<file path="src/rtl/fp_vector_result_buffer_pkg.sv">
// Shared vector-format definitions for the FP vector adder and its result buffer.
package fp_pkg;

  localparam int unsigned ELEM_W    = 32;
  localparam int unsigned NUM_ELEMS = 5;
  localparam int unsigned VEC_W     = ELEM_W * NUM_ELEMS;

  typedef logic [VEC_W-1:0] fp_vec_t;

  function automatic logic [ELEM_W-1:0] get_elem(input fp_vec_t v, input int unsigned i);
    return v[i*ELEM_W +: ELEM_W];
  endfunction

endpackage

</file>
<file path="src/rtl/fp_vector_result_buffer_if.sv">
// Producer/consumer bundle around the result buffer: issue credit, adder result, consumer handshake.
interface fp_vector_result_buffer_if #(
  parameter int unsigned VEC_W = fp_pkg::VEC_W
) ();

  logic             issue_fire;
  logic             issue_ok;
  logic             in_valid;
  logic [VEC_W-1:0] in_data;
  logic             out_valid;
  logic             out_ready;
  logic [VEC_W-1:0] out_data;

  modport slave (
    input  issue_fire, in_valid, in_data, out_ready,
    output issue_ok, out_valid, out_data
  );

  modport master (
    output issue_fire, in_valid, in_data, out_ready,
    input  issue_ok, out_valid, out_data
  );

endinterface

</file>
<file path="src/rtl/fp_vector_result_buffer_fifo_mem.sv">
// Register-array storage for the result FIFO: one write port, asynchronous read. Not reset.
module fp_vector_fifo_mem #(
  parameter int unsigned DEPTH = 16,
  parameter int unsigned VEC_W = 160,
  localparam int unsigned AW   = $clog2(DEPTH)
) (
  input  logic             clk,
  input  logic             wr_en,
  input  logic [AW-1:0]    wr_addr,
  input  logic [VEC_W-1:0] wr_data,
  input  logic [AW-1:0]    rd_addr,
  output logic [VEC_W-1:0] rd_data
);

  logic [VEC_W-1:0] mem [DEPTH];

  always_ff @(posedge clk) begin
    if (wr_en) mem[wr_addr] <= wr_data;
  end

  assign rd_data = mem[rd_addr];

endmodule

</file>
<file path="src/rtl/fp_vector_result_buffer.sv">
// Captures every adder result into a circular FIFO and issues add credits so that
// a slot is guaranteed free when each in-flight result lands.
module fp_vector_result_buffer
  import fp_pkg::*;
#(
  parameter int unsigned  WIDTH      = ELEM_W,
  parameter int unsigned  NUM_INPUTS = NUM_ELEMS,
  parameter int unsigned  DEPTH      = 16,
  parameter int unsigned  LATENCY    = 11,
  localparam int unsigned CNT_W      = $clog2(DEPTH + 1)
) (
  input  logic                     clk,
  input  logic                     rst,
  fp_vector_result_buffer_if.slave bus,
  output logic [CNT_W-1:0]         occupancy,
  output logic                     err_overflow,
  output logic                     err_credit
);

  localparam int unsigned      VW       = WIDTH * NUM_INPUTS;
  localparam int unsigned      PTR_W    = $clog2(DEPTH);
  localparam logic [CNT_W-1:0] DEPTH_C  = CNT_W'(DEPTH);
  localparam logic [PTR_W-1:0] PTR_LAST = PTR_W'(DEPTH - 1);

  if (DEPTH < 2) begin : g_depth_chk
    $error("fp_vector_result_buffer: DEPTH must be at least 2");
  end
  if (DEPTH < LATENCY + 1) begin : g_rate_chk
    $warning("fp_vector_result_buffer: DEPTH < LATENCY+1, back-to-back issue will stall on credit");
  end

  logic [PTR_W-1:0] wr_ptr, rd_ptr;
  logic [CNT_W-1:0] in_flight, occ_next, in_flight_next;
  logic             out_valid_q, push, pop;
  logic [VW-1:0]    rd_data;

  // Explicit wrap compare so non-power-of-two depths work.
  function automatic logic [PTR_W-1:0] ptr_inc(input logic [PTR_W-1:0] p);
    return (p == PTR_LAST) ? '0 : p + 1'b1;
  endfunction

  always_comb begin
    pop  = out_valid_q & bus.out_ready;
    push = bus.in_valid & ((occupancy < DEPTH_C) | pop);

    occ_next = occupancy;
    if (push && !pop)      occ_next = occupancy + 1'b1;
    else if (!push && pop) occ_next = occupancy - 1'b1;

    // An unmatched result (nothing in flight) leaves the count at zero.
    in_flight_next = in_flight;
    if (bus.issue_fire && !bus.in_valid)                        in_flight_next = in_flight + 1'b1;
    else if (!bus.issue_fire && bus.in_valid && in_flight != '0) in_flight_next = in_flight - 1'b1;
  end

  always_ff @(posedge clk or negedge rst) begin
    if (!rst) begin
      wr_ptr       <= '0;
      rd_ptr       <= '0;
      occupancy    <= '0;
      in_flight    <= '0;
      out_valid_q  <= 1'b0;
      err_overflow <= 1'b0;
      err_credit   <= 1'b0;
    end else begin
      if (push) wr_ptr <= ptr_inc(wr_ptr);
      if (pop)  rd_ptr <= ptr_inc(rd_ptr);
      occupancy   <= occ_next;
      in_flight   <= in_flight_next;
      out_valid_q <= (occ_next != '0);
      if (bus.in_valid && !push)          err_overflow <= 1'b1;
      if (bus.issue_fire && !bus.issue_ok) err_credit   <= 1'b1;
    end
  end

  fp_vector_fifo_mem #(
    .DEPTH (DEPTH),
    .VEC_W (VW)
  ) u_mem (
    .clk     (clk),
    .wr_en   (push),
    .wr_addr (wr_ptr),
    .wr_data (bus.in_data),
    .rd_addr (rd_ptr),
    .rd_data (rd_data)
  );

  assign bus.issue_ok  = ({1'b0, occupancy} + {1'b0, in_flight}) < {1'b0, DEPTH_C};
  assign bus.out_valid = out_valid_q;
  assign bus.out_data  = out_valid_q ? rd_data : '0;

endmodule

</file>
<file path="src/flat_wrapper.sv">
// flat-port wrapper written by rule: the top's interface ports become plain ports
module fp_vector_result_buffer_flat import fp_pkg::*;
#(
  parameter int unsigned  WIDTH      = ELEM_W,
  parameter int unsigned  NUM_INPUTS = NUM_ELEMS,
  parameter int unsigned  DEPTH      = 16,
  parameter int unsigned  LATENCY    = 11,
  localparam int unsigned CNT_W      = $clog2(DEPTH + 1)
)
  (clk, rst, occupancy, err_overflow, err_credit, bus_issue_fire, bus_in_valid, bus_in_data, bus_out_ready, bus_issue_ok, bus_out_valid, bus_out_data);
  fp_vector_result_buffer_if #(.VEC_W(VEC_W)) bus_i ();
  input  logic clk;
  input  logic rst;
  output logic [CNT_W-1:0] occupancy;
  output logic err_overflow;
  output logic err_credit;
  input wire logic [$bits(bus_i.issue_fire)-1:0] bus_issue_fire;
  input wire logic [$bits(bus_i.in_valid)-1:0] bus_in_valid;
  input wire logic [$bits(bus_i.in_data)-1:0] bus_in_data;
  input wire logic [$bits(bus_i.out_ready)-1:0] bus_out_ready;
  output wire logic [$bits(bus_i.issue_ok)-1:0] bus_issue_ok;
  output wire logic [$bits(bus_i.out_valid)-1:0] bus_out_valid;
  output wire logic [$bits(bus_i.out_data)-1:0] bus_out_data;
  assign bus_i.issue_fire = bus_issue_fire;
  assign bus_i.in_valid = bus_in_valid;
  assign bus_i.in_data = bus_in_data;
  assign bus_i.out_ready = bus_out_ready;
  assign bus_issue_ok = bus_i.issue_ok;
  assign bus_out_valid = bus_i.out_valid;
  assign bus_out_data = bus_i.out_data;
  fp_vector_result_buffer #(.WIDTH(WIDTH), .NUM_INPUTS(NUM_INPUTS), .DEPTH(DEPTH), .LATENCY(LATENCY)) u_core (.clk(clk), .rst(rst), .bus(bus_i), .occupancy(occupancy), .err_overflow(err_overflow), .err_credit(err_credit));
endmodule
</file>
<file path="config.mk">
export PLATFORM = asap7
export DESIGN_NAME = fp_vector_result_buffer_flat
export DESIGN_NICKNAME = d
export VERILOG_FILES = /design/src/rtl/fp_vector_result_buffer_pkg.sv /design/src/rtl/fp_vector_result_buffer_if.sv /design/src/rtl/fp_vector_result_buffer_fifo_mem.sv /design/src/rtl/fp_vector_result_buffer.sv /design/src/flat_wrapper.sv
export SDC_FILE = /design/constraint.sdc
export NUM_CORES = 2
export LEC_CHECK = 0
export BUFFER_PORTS_ARGS = -buffer_cell BUFx2_ASAP7_75t_R
export CAP_MARGIN = 20
export CELL_PAD_IN_SITES_DETAIL_PLACEMENT = 0
export CELL_PAD_IN_SITES_GLOBAL_PLACEMENT = 1
export CORE_MARGIN = 1.2
export CORE_UTILIZATION = 35
export CORNER = BC
export CTS_BUF_LIST = BUFx8_ASAP7_75t_R BUFx16f_ASAP7_75t_R
export DETAILED_ROUTE_END_ITERATION = 8
export GPL_ROUTABILITY_DRIVEN = 1
export PLACE_DENSITY = 0.58
export SYNTH_ARGS = -nofsm -noshare
export SYNTH_HDL_FRONTEND = slang
export SYNTH_SLANG_ARGS = --single-unit
</file>
<file path="constraint.sdc">
# times in ps, capacitances in fF
create_clock -name clk -period 440 [get_ports clk]
set_input_delay 44 -clock clk [delete_from_list [all_inputs] [get_ports clk]]
set_output_delay 44 -clock clk [all_outputs]
set_load 5 [all_outputs]
</file>
# Word-level counts from Yosys, hierarchy flattened
# Memories as Yosys holds them, arrays and structs flattened.
# Index checks and enable logic that the tools add are counted.
# Widths: inputs -> output; s select.
classes:
  n_bitwise: 3
  mux: 9
  n_reduce_logical: 15
  n_eq_ne: 2
  magnitude_cmp: 2
  n_addsub: 7
ops:
  columns: ["operator", "count"]
  rows:
  - ["$mux 160", 1]
  - ["$mux 5", 4]
  - ["$add 5x1->5 const B", 2]
  - ["$reduce_bool 5->1", 2]
  - ["$sub 5x1->5 const B", 2]
  - ["$add 4x1->4 const B", 2]
  - ["$eq 4x4->1 const B", 2]
  - ["$mux 4", 2]
  - ["$logic_and 1x1->1", 7]
  - ["$add 5x5->6", 1]
  - ["$lt 6x5->1 const B", 1]
  - ["$logic_not 1->1", 5]
  - ["$lt 5x5->1 const B", 1]
  - ["$and 1x1->1", 2]
  - ["$mux 1", 2]
  - ["$reduce_bool 2->1", 1]
  - ["$or 1x1->1", 1]
word_totals:
  reg_bits: 21
  n_memories: 1
  in_bits: 165
  ramBits: 2560
  wordCells: 46
  out_inout_bits: 169
mem_list:
  columns: ["name", "words", "word_bits", "read_ports", "rd_clocked_by_memory_dff", "write_ports", "line", "rtl"]
  rows:
  - ["u_core.u_mem.mem", 16, 160, 1, 0, 1, "fp_vector_result_buffer_fifo_mem.sv:15", "logic [VEC_W-1:0] mem [DEPTH];"]

# Depth between registers and ports, before layout
logic_depth:
  word_depth: 8
  mapped_depth: 10
  depth_no_buf: 9

# By module
# From an unflattened synthesis, not the netlist that was laid out.
hier_totals:
  hier_cells: 13354
  hier_area_um2: 1704.329
modules_own_cells:
  columns: ["module", "n_inst", "cells_per_inst", "area_per_inst_um2", "seq_area_each_um2"]
  rows:
  - ["fp_vector_fifo_mem", 1, 13056, 1671.480, 746.496]
  - ["fp_vector_result_buffer", 1, 298, 32.849, 7.961]

# Least setup slack after synthesis
# OpenSTA, ideal clock, no wires.
synth_timing:
  path_kind: "register to output"
  from: "register u_core.rd_ptr[1]"
  to: "output bus_out_data[100]"
  t_required_ps: 396.0
  setup_slack_ps: 179.8
  n_path_buf: 4
  path_stages_with_launch: 9
  arrival_ps: 216.2
  cell_sequence: "DFFASRHQNx1 > INVx1 > BUFx2 > BUFx2 > BUFx2 > BUFx2 > OA211x2 > OA21x2 > AO32x1"
synth_via:
  elab_chain_len: 2
synth_rtl:
  columns: ["item", "line", "rtl"]
  rows:
  - ["from (decl)", "fp_vector_result_buffer.sv:32", "logic [PTR_W-1:0] wr_ptr, rd_ptr;"]
  - ["from (signal assigned)", "fp_vector_result_buffer.sv:67", "if (pop) rd_ptr <= ptr_inc(rd_ptr);"]
  - ["$mem_v2 16x160", null, null]
  - ["$mux 160", "fp_vector_result_buffer.sv:90", "assign bus.out_data = out_valid_q ? rd_data : '0;"]
  - ["to (decl)", "flat_wrapper.sv:23", "output wire logic [$bits(bus_i.out_data)-1:0] bus_out_data;"]
# No other way between the ends.

# Worst setup path in the final report
layout_timing:
  from: "register u_core.rd_ptr[1]"
  to: "output bus_out_data[1]"
# Same word-level chain as after synthesis.

==> summary.md <==
| Metric | Value |
|---|---|
| Status | finished clean |
| Cells after synthesis | 13900 |
| CP Cell Sequence | BUFx5, BUFx16f, OA211x2, OR3x1, OA21x2, AO32x1, BUFx3 |
| Layer with the highest usage | M2 |
| Static Leak | 1120 nW |
| Gr usage total | 9.45% |
| TritonCTS clock tree | done |
| Initial DRT Pass Iterations | 4 |
| Main synth FF type | DFFHQNx1 |
| Yosys cell types | 31 |
| Vias per cell | 7.71 |
| Top-count cell post-synth | AO21x1 |
| GRT Residual Overflow | 0 |
| Total power draw | 0.0532 W |
| Placed Cells | 14200 |
| Clock transition at path regs | 14 ps |
| Cell Area, Placed | 0.00172 sq mm |
| FMAX | 2.32 GHz |
| Final hold violation count | 0 |
| Relative slew margins | 28.1% |
| Max clock buf depth | 4 |
| CTS buffer count | 150 |
| Slowest-stage cell, CP | OA211x2 |
| Ports | 334 |
| Die extent in x | 72.6 um |
| M3 Use GR | 20.1% |
| H-tree Lvls | 4 |
| Worst-margin pin slew | 230 ps |
| Final Setup Violations | 0 |
| Critical Setup Path Class | reg -> out |
| Largest area contributor in the netlist | DFFHQNx1 |
| Initial Utilization | 35.2% |
| Post-synthesis async set-or-reset flop share | 0.814% |
| Power density over the cells | 28600 mW/mm^2 |
| Post-route ant nets | 0 |
| CTS sink cnt | 2581 |
| M4 GRT Util | 1.36% |
| Synthesized cell area | 0.00172 sq mm |
| Avg WL per Cell | 2.85 um |
| Die Y | 72.6 um |
| RD Place Congestion | 0.551 |
| First-pass GRT wire length | 63.2 mm |
| Min-Delay Path Class | in -> reg |
| Count of pins over their slew limit | 0 |
| Design Area, Final | 0.00186 sq mm |
| Finished Core Util | 37.9% |
| CTS Root Cell | BUFx16f |
| Period utilization | 97.9% |
| CP max FO | 73 |
| Die area | 0.00527 sq mm |
| Largest net degree at the start of global routing | 94 |
| Max VDD drop | 9.65 mV |
| Clk Latency, worst-skew pair | 95 ps |
| Syn. warnings | 1 |
| Row Count | 259 |
| Largest stage delay, worst path | 65 ps |
| Register area share after synthesis | 43.7% |
| Post-route insts no fill | 15400 |
| Inserted Diodes | 0 |
| DRC viols | 0 |
| Layout area overhead | 7.78% |
| Post-Syn Area per Cell | 0.124 sq um |
| FF+latch count, synth | 2581 |
| Detailed-route via count | 119000 |
| RSZ-0062 raised after global routing | true |
| # port buffers | 333 |
| Wirelength, routed | 43.9 mm |
| Top-area cell type share of the netlist area | 43.3% |
| Core ar. | 0.00491 sq mm |
| Iter 0 DRT Violations | 2488 |
| Fraction of layout cells with a size suffix above 1 | 23.7% |
| Max Cap Viol | 0 |
| Tmin final | 431 ps |
| Worst endpoint required time | 396 ps |
| Hold WS | 27.4 ps |
| Layout Skew | 9.65 ps |
| Synth top area cells | DFFHQNx1 (43%), AO21x1 (14%), NOR2x1 (13%), OA211x2 (7.6%), NAND2x1 (6.5%) |
| Fin nets | 14700 |
| Vias in the first global route | 106000 |
| Placed wire-length estimate | 26.8 mm |
| Arr. time, crit path | 387 ps |
| CP endpoint kind | primary output |
| Global Route M2 Usage | 22.9% |
| Commonest cells in the netlist | AO21x1 (2724), NOR2x1 (2567), DFFHQNx1 (2560) |
| Worst setup SP type | register |
worst paths after layout:
kind | endpoint | slack [ps] | from | depth (start not counted)
max | bus_out_data[1] | 9 | u_core.rd_ptr[1]$_DFFE_PN0P_ | 7
min | u_core.u_mem.mem[1][3]$_DFFE_PP_ | 27 | bus_in_data[3] | 6
max reg2reg | u_core.u_mem.mem[10][142]$_DFFE_PP_ | 34 | u_core.bus.out_valid$_DFF_PN0_ | 8
min reg2reg | u_core.u_mem.mem[0][78]$_DFFE_PP_ | 47 | u_core.u_mem.mem[0][78]$_DFFE_PP_ | 2
max in group asynchronous | u_core.err_credit$_DFFE_PN0P_ | 374 | rst | 7
min in group asynchronous | u_core.err_overflow$_DFFE_PN0P_ | 37 | rst | 7
logic make-up (layout without fill, tap and decap cells):
family                     Yosys count  count (layout)  synth area share, %
xor gates and xnor gates            14              14                0.130
buffers and inverters             2565            3297                 9.29
and+or+nand+nor                   4376            4376                 22.3
DFF                               2581            2581                 43.7
adders and majority gates            4               4               0.0389
other                                1              21              0.00254
AOI/OAI and AO/OA                 4338            4338                 24.5
state kept, by name, indices dropped and copies added (netlist names):
| name | flops |
|---|---|
| u_core.in_flight | 5 |
| u_core.err_overflow | 1 |
| u_core.u_mem.mem | 2560 |
| u_core.err_credit | 1 |
| u_core.bus.out_valid | 1 |
| u_core.rd_ptr | 4 |
| u_core.occupancy | 5 |
| u_core.wr_ptr | 4 |
timing repair:
action / CTS / global route
hold endpoints to repair: 2601 / 0
gates cloned: 6 / 12
setup buffers: 13 / 8
gates resized for setup: 159 / 51
pin swaps: 60 / 36
endpoints found under the setup margin: 160 / 118
hold buffers: 887 / 0
worst max-delay path, delay by kind of cell (launching register included):
family / cells / cell delay, ps
buffers and inverters: 3 / 69
AOI/OAI and AO/OA: 3 / 102
and+or+nand+nor: 1 / 21
DFF: 1 / 50
final cells by class:
type,count,area (sq um)
Fill cell,23200,3050
Timing Repair Buffer,1732,151
Inverter,1300,57.1
Clock buffer,182,55.6
Clock inverter,82,6.79
Tap cell,779,22.7
Timing Repair inverter,1,0.102
Multi-Input combinational cell,8732,810
Sequential cell,2581,754
Tie cell,21,0.919
metal layers:
metal / vias to the layer above / wire [um] / part of all wire, %
M7: - / 0 / 0
M6: 0 / 2 / 0.0046
M5: 2 / 779 / 1.8
M4: 531 / 2610 / 5.9
M3: 4618 / 21700 / 49
M2: 66900 / 18800 / 43
M1: 46800 / - / -
power by group:
part / switching, W / total (W) / internal (W)
combinational: 0.0115 / 0.0251 / 0.0135
sequential: 0.00368 / 0.0211 / 0.0174
clock: 0.00342 / 0.00708 / 0.00366
stage by stage:
step	setup slack (ps)	setup TNS, ps
2_1_floorplan	180	0
3_3_place_gp	57.6	0
3_5_place_dp	57.0	0
4_1_cts	-6.71	-62.7
5_1_grt	-18.2	-109
6_report	9.19	0
layout by cell type, fill, tap and decap left out, drive strengths merged:
cell / netlist / routed
AO221: 1 / 1
XOR2: 2 / 2
AND3: 5 / 5
TIEHI: 1 / 21
AND2: 9 / 9
OR4: 1 / 1
OR3: 484 / 484
INV: 1300 / 1380
OR2: 2 / 2
OA211: 1122 / 1122
OAI21: 4 / 4
AND5: 12 / 12
BUF: 1265 / 1914
AND4: 8 / 8
NOR2: 2567 / 2567
AO21: 2724 / 2724
NAND2: 1286 / 1286
CKINVDC: 0 / 3
XNOR2: 12 / 12
FA: 2 / 2
AO32: 161 / 161
MAJ: 2 / 2
DFFASRHQN: 21 / 21
OA21: 325 / 325
DFFHQN: 2560 / 2560
AO22: 1 / 1
OR5: 2 / 2
Power figures use the tool's default switching activity.
